==> config.mk <==
export PLATFORM = asap7
export DESIGN_NAME = v_hier_arb
export DESIGN_NICKNAME = d
export VERILOG_FILES = /design/src/rtl/v_hier_arb_pkg.sv /design/src/rtl/v_hier_rr_pick.sv /design/src/rtl/v_hier_arb.sv
export SDC_FILE = /design/constraint.sdc
export NUM_CORES = 1
export LEC_CHECK = 0
export ABC_AREA = 0
export BUFFER_PORTS_ARGS = -buffer_cell BUFx2_ASAP7_75t_R
export CAP_MARGIN = 20
export CORE_MARGIN = 1
export CORE_UTILIZATION = 40
export CORNER = BC
export DETAILED_ROUTE_END_ITERATION = 10
export PLACE_DENSITY = 0.69
export REMOVE_ABC_BUFFERS = 1
export SLEW_MARGIN = 20
export SYNTH_ARGS = -nofsm -noshare
export SYNTH_HDL_FRONTEND = slang
export SYNTH_HIERARCHICAL = 1
export SYNTH_MINIMUM_KEEP_SIZE = 0
export SYNTH_SLANG_ARGS = --single-unit
==> constraint.sdc <==
# times in ps, capacitances in fF
create_clock -name clk -period 200 [get_ports clk]
set_input_delay 10 -clock clk [delete_from_list [all_inputs] [get_ports clk]]
set_output_delay 10 -clock clk [all_outputs]
set_load 2 [all_outputs]
==> src/rtl/v_hier_arb_pkg.sv <==
// v_hier_arb_pkg: shared types, constants and the round-robin pick function
// for the v_hier_arb sequencer.
package v_hier_arb_pkg;
  localparam int AVEC_W = 4;
  typedef enum logic {IDLE, WAIT} state_t;
  typedef struct packed {
    logic       found;
    logic [3:0] idx;
  } pick_t;
  // Searches ptr+1, ptr+2, ... modulo n; iterating downwards lets the nearest hit win.
  function automatic pick_t rr_pick(input logic [15:0] req, input logic [3:0] ptr, input int n);
    pick_t p;
    int j;
    p = '0;
    for (int k = n; k >= 1; k--) begin
      j = (int'(ptr) + k) % n;
      if (req[j]) begin
        p.found = 1'b1;
        p.idx = 4'(j);
      end
    end
    return p;
  endfunction
endpackage

==> src/rtl/v_hier_rr_pick.sv <==
// v_hier_rr_pick: combinational rotate/priority-encode round-robin picker,
// NREQ wide, shared by arbiters in front of a single resource.
module v_hier_rr_pick import v_hier_arb_pkg::*; #(
  parameter int NREQ = 4,
  parameter int IDW = $clog2(NREQ)
) (
  input  logic [NREQ-1:0] req,
  input  logic [IDW-1:0]  ptr,
  output logic            found,
  output logic [IDW-1:0]  idx
);
  pick_t p;
  always_comb begin
    p = rr_pick(16'(req), 4'(ptr), NREQ);
    found = p.found;
    idx = IDW'(p.idx);
  end
endmodule

==> src/rtl/v_hier_arb.sv <==
// v_hier_arb: round-robin arbiter/sequencer sharing one v_hier_sub among NREQ requesters.
// Define V_HIER_ARB_STATS_EN to add saturating stat_grants/stat_conflicts counters.
module v_hier_arb import v_hier_arb_pkg::*; #(
  parameter int NREQ = 4,
  parameter int SUB_LAT = 1,
  parameter int IDW = $clog2(NREQ)
) (
  input  logic                     clk,
  input  logic                     reset_l,
  input  logic [NREQ-1:0]          req,
  input  logic [AVEC_W*NREQ-1:0]   req_avec,
  output logic [NREQ-1:0]          gnt,
  output logic [AVEC_W-1:0]        sub_avec,
  input  logic [AVEC_W-1:0]        sub_qvec,
  output logic                     rsp_valid,
  output logic [IDW-1:0]           rsp_id,
  output logic [AVEC_W-1:0]        rsp_qvec,
  output logic                     busy
`ifdef V_HIER_ARB_STATS_EN
  ,
  output logic [7:0]               stat_grants,
  output logic [7:0]               stat_conflicts
`endif
);
  localparam int CW = $clog2(SUB_LAT + 1);
  state_t            state_q, state_d;
  logic [NREQ-1:0]   gnt_q, gnt_d;
  logic [AVEC_W-1:0] avec_q, avec_d, qvec_q, qvec_d;
  logic [IDW-1:0]    id_q, id_d, ptr_q, ptr_d, win;
  logic [CW-1:0]     cnt_q, cnt_d;
  logic              vld_q, vld_d, found, grant;
  v_hier_rr_pick #(.NREQ(NREQ), .IDW(IDW)) u_pick (
    .req  (req),
    .ptr  (ptr_q),
    .found(found),
    .idx  (win)
  );
  assign grant = (state_q == IDLE) && found;
`ifdef V_HIER_ARB_STATS_EN
  logic [7:0] grants_q, grants_d, conf_q, conf_d;
  logic       multi;
  always_comb begin
    multi = |(req & (req - NREQ'(1)));
    grants_d = (grant && grants_q != 8'hFF) ? grants_q + 8'd1 : grants_q;
    conf_d = (grant && multi && conf_q != 8'hFF) ? conf_q + 8'd1 : conf_q;
  end
  always_ff @(posedge clk or negedge reset_l)
    if (!reset_l) begin
      grants_q <= '0;
      conf_q <= '0;
    end else begin
      grants_q <= grants_d;
      conf_q <= conf_d;
    end
  assign stat_grants = grants_q;
  assign stat_conflicts = conf_q;
`endif
  always_ff @(posedge clk or negedge reset_l)
    if (!reset_l) begin
      state_q <= IDLE;
      gnt_q <= '0;
      avec_q <= '0;
      id_q <= '0;
      qvec_q <= '0;
      vld_q <= 1'b0;
      ptr_q <= IDW'(NREQ - 1);
      cnt_q <= '0;
    end else begin
      state_q <= state_d;
      gnt_q <= gnt_d;
      avec_q <= avec_d;
      id_q <= id_d;
      qvec_q <= qvec_d;
      vld_q <= vld_d;
      ptr_q <= ptr_d;
      cnt_q <= cnt_d;
    end
  always_comb begin
    state_d = state_q;
    gnt_d = '0;
    avec_d = avec_q;
    id_d = id_q;
    qvec_d = qvec_q;
    vld_d = 1'b0;
    ptr_d = ptr_q;
    cnt_d = cnt_q;
    if (state_q == IDLE) begin
      if (found) begin
        gnt_d = NREQ'(1) << win;
        avec_d = req_avec[AVEC_W*win +: AVEC_W];
        id_d = win;
        ptr_d = win;
        cnt_d = CW'(SUB_LAT);
        state_d = WAIT;
      end
    end else begin
      cnt_d = cnt_q - CW'(1);
      if (cnt_q == CW'(1)) begin
        qvec_d = sub_qvec;
        vld_d = 1'b1;
        state_d = IDLE;
      end
    end
  end
  always_comb begin
    gnt = gnt_q;
    sub_avec = avec_q;
    rsp_valid = vld_q;
    rsp_id = id_q;
    rsp_qvec = qvec_q;
    busy = state_q == WAIT;
  end
endmodule

==> results.sh <==
export IMPL_end_kind="flop"
export IMPL_final_util_pct=61.7
export IMPL_clkTransAtPathRegs_ps=26
export IMPL_fmax_ghz=5.11
export IMPL_drt_initial_drc_count=27
export IMPL_insertion_delay_ps=34
export IMPL_avgSynthCellArea_um2=0.132
export IMPL_synth_cells=114
export IMPL_finalMaxSlewViolations=0
export IMPL_hold_viol=0
export IMPL_io_pins=42
export IMPL_grt_max_degree=20
export IMPL_cts_root_buf="BUFx2"
export IMPL_crit_slowest_cell="DFFASRHQNx1"
export IMPL_vias=1253
export IMPL_yosys_area_top_type="DFFASRHQNx1"
export IMPL_gr_usage_all_layers_pct=6.25
export IMPL_grt_pass1_vias=1247
export IMPL_yosysWarnings=33
export IMPL_layout_nets=227
export IMPL_finalSetupViolations=0
export IMPL_core_um2=36.2
export IMPL_multi_input_area_um2=5.95
export IMPL_syn_area_um2=15.1
export IMPL_dieArea_um2=66.3
export IMPL_finalCriticalPeriod_ps=196
export IMPL_powerDensity_nw_per_um2=37600
export IMPL_place_gp_congestion=0.520
export IMPL_crit_arrival_ps=219
export IMPL_ys_ff_latch=19
export IMPL_drtAntennaViolNets=0
export IMPL_fillers=206
export IMPL_worst_slew_pin_slew_ps=56.3
export IMPL_grt_pass1_wl_um=532
export IMPL_fin_crit_sh_pct=97.9
export IMPL_slew_headroom_pct=82.4
export IMPL_regArea_um2=7.20
export IMPL_synth_most_common_cell="INVx1"
export IMPL_drc=0
export IMPL_synthArstFlopShare_pct=100
export IMPL_cp_max_fo=5
export IMPL_fin_setup_tns_ps=0
export IMPL_die_h_um=8.14
export IMPL_syn_to_final_growth_pct=48.3
export IMPL_portBuffers=41
export IMPL_worstSetupPathType="reg2reg"
export IMPL_synth_area_leaders="DFFASRHQNx1 (48%), INVx1 (9.9%), AO21x1 (5.8%)"
export IMPL_synth_distinct_cells=20
export IMPL_cp_start_kind="flop"
export IMPL_drv_cap=0
export IMPL_firstDrtPassIters=2
export IMPL_ir_drop_v=0.00915
export IMPL_n_antenna_cell=0
export IMPL_grt_overflow=0
export IMPL_wire_per_inst_um=1.38
export IMPL_cts_setup_buffers=0
export IMPL_htree_levels=1
export IMPL_synth_commonest_cells="INVx1 (34), DFFASRHQNx1 (19), AO21x1 (10)"
export IMPL_start_util_pct=41.6
export IMPL_status="complete, no violations"
export IMPL_cts_tree="built"
export IMPL_p_leak_nw=10.1
export IMPL_avgViaCountPerCell=5.14
export IMPL_dieWidth_um=8.14
export IMPL_cp_required_ps=224
export IMPL_max_stage_delay_ps=48
export IMPL_numCtsBuffers=3
export IMPL_yosysTopAreaCellShare_pct=47.7
export IMPL_place_hpwl_um=240
export IMPL_skew_ps=3.68
export IMPL_ys_seq_area_share_pct=47.7
export IMPL_rsz0062_at_grt="true"
export IMPL_ys_flop_type="DFFASRHQNx1"
export IMPL_drive_above_1_share_pct=45.5
export IMPL_wl_um=337
export IMPL_worstPathCellList="INVx2, AND2x2, AO21x1, AO32x1, AO21x2, BUFx3, OA211x2, AOI221x1"
export IMPL_hold_class="in2reg"
export IMPL_max_clock_path_buffers=2
export IMPL_cts_sinks=19
export IMPL_num_rows=22
-- metrics by stage --
stage	cells	total power, mW	cell area [um^2]	hold WS (ps)	setup WS (ps)
final	244	0.842	22.4	0.540	4.27
after global routing	244	0.875	22.4	0.947	-0.658
after CTS	239	0.821	21.8	0.285	0.0497
after detailed placement	219	0.718	20.2	19.8	2.19
after global placement	219	0.711	20.2	19.6	4.85
after floorplan	128	0.576	15.4	-15.8	-19.3
-- path summary, 6_finish.rpt --
kind / from / to / slack, ps / depth (start not counted)
min in group asynchronous: reset_l / ptr_q[1] / 0.9 / 4
worst min-delay path: req_avec[7] / sub_avec[3] / 0.5 / 4
max in group asynchronous: reset_l / gnt[0] / 153 / 5
worst min register to register: ptr_q[0] / ptr_q[0] / 40 / 1
worst max-delay path: ptr_q[1] / sub_avec[3] / 4 / 8
worst max register to register: ptr_q[1] / sub_avec[3] / 4 / 8
-- routing by layer --
layer | up-vias | GRT usage, % | routed length, um
M1 | 507 | - | -
M2 | 646 | 11.8 | 108
M3 | 74 | 12.6 | 163
M4 | 26 | 2.66 | 34
M5 | 0 | 3.77 | 30
M6 | 0 | 0 | 0
M7 | - | 0 | 0
-- placed cells by master (no fill, tap or decap), types with 4 or more instances in the layout --
master and instances:
BUFx2 63, INVx1 33, DFFASRHQNx1 19, TIEHIx1 19
NAND2x1 9, AO21x1 9, NOR2x1 6, OA21x2 6
BUFx3 6, OA211x2 5, AND2x2 4, AOI221x1 4
-- power by group --
| group | internal [mW] | switching (mW) |
|---|---|---|
| sequential | 0.238 | 0.0420 |
| combinational | 0.225 | 0.238 |
| clock | 0.0540 | 0.0453 |
| total | 0.516 | 0.326 |
-- cell type report --
type / count / share of cell area [%]
Sequential cell: 19 / 32.2
Timing Repair Buffer: 68 / 23.1
Clock buffer: 4 / 2.02
Tie cell: 19 / 3.71
Multi-Input combinational cell: 56 / 26.6
Tap cell: 44 / 5.73
Inverter: 34 / 6.71
-- worst max-delay path, delay by kind of cell (launching register included) --
family,cells,cell delay [ps]
flops,1,48
compound gates,5,92
buf+inv,2,28
simple gates,1,15
-- logic make-up after synthesis --
logic type	Yosys count	synth area share, %
other	1	0.290
AOI/OAI and AO/OA	30	23.0
and+or+nand+nor	26	15.7
DFF	19	47.7
buffers and inverters	38	13.3
-- flip-flops by register name, indices dropped and copies added, names as in the netlist --
register and flops:
rsp_qvec 4, busy 1, ptr_q 2, rsp_id 2, rsp_valid 1, sub_avec 4, gnt 4, cnt_q 1
-- what timing repair did --
item / 4_1_cts / 5_1_grt
hold buffers: 16 / 2
endpoints found under the setup margin: 0 / 6
endpoints found under the hold margin: 25 / 2
gates resized for setup: 0 / 6
Power figures use the tool's default switching activity.
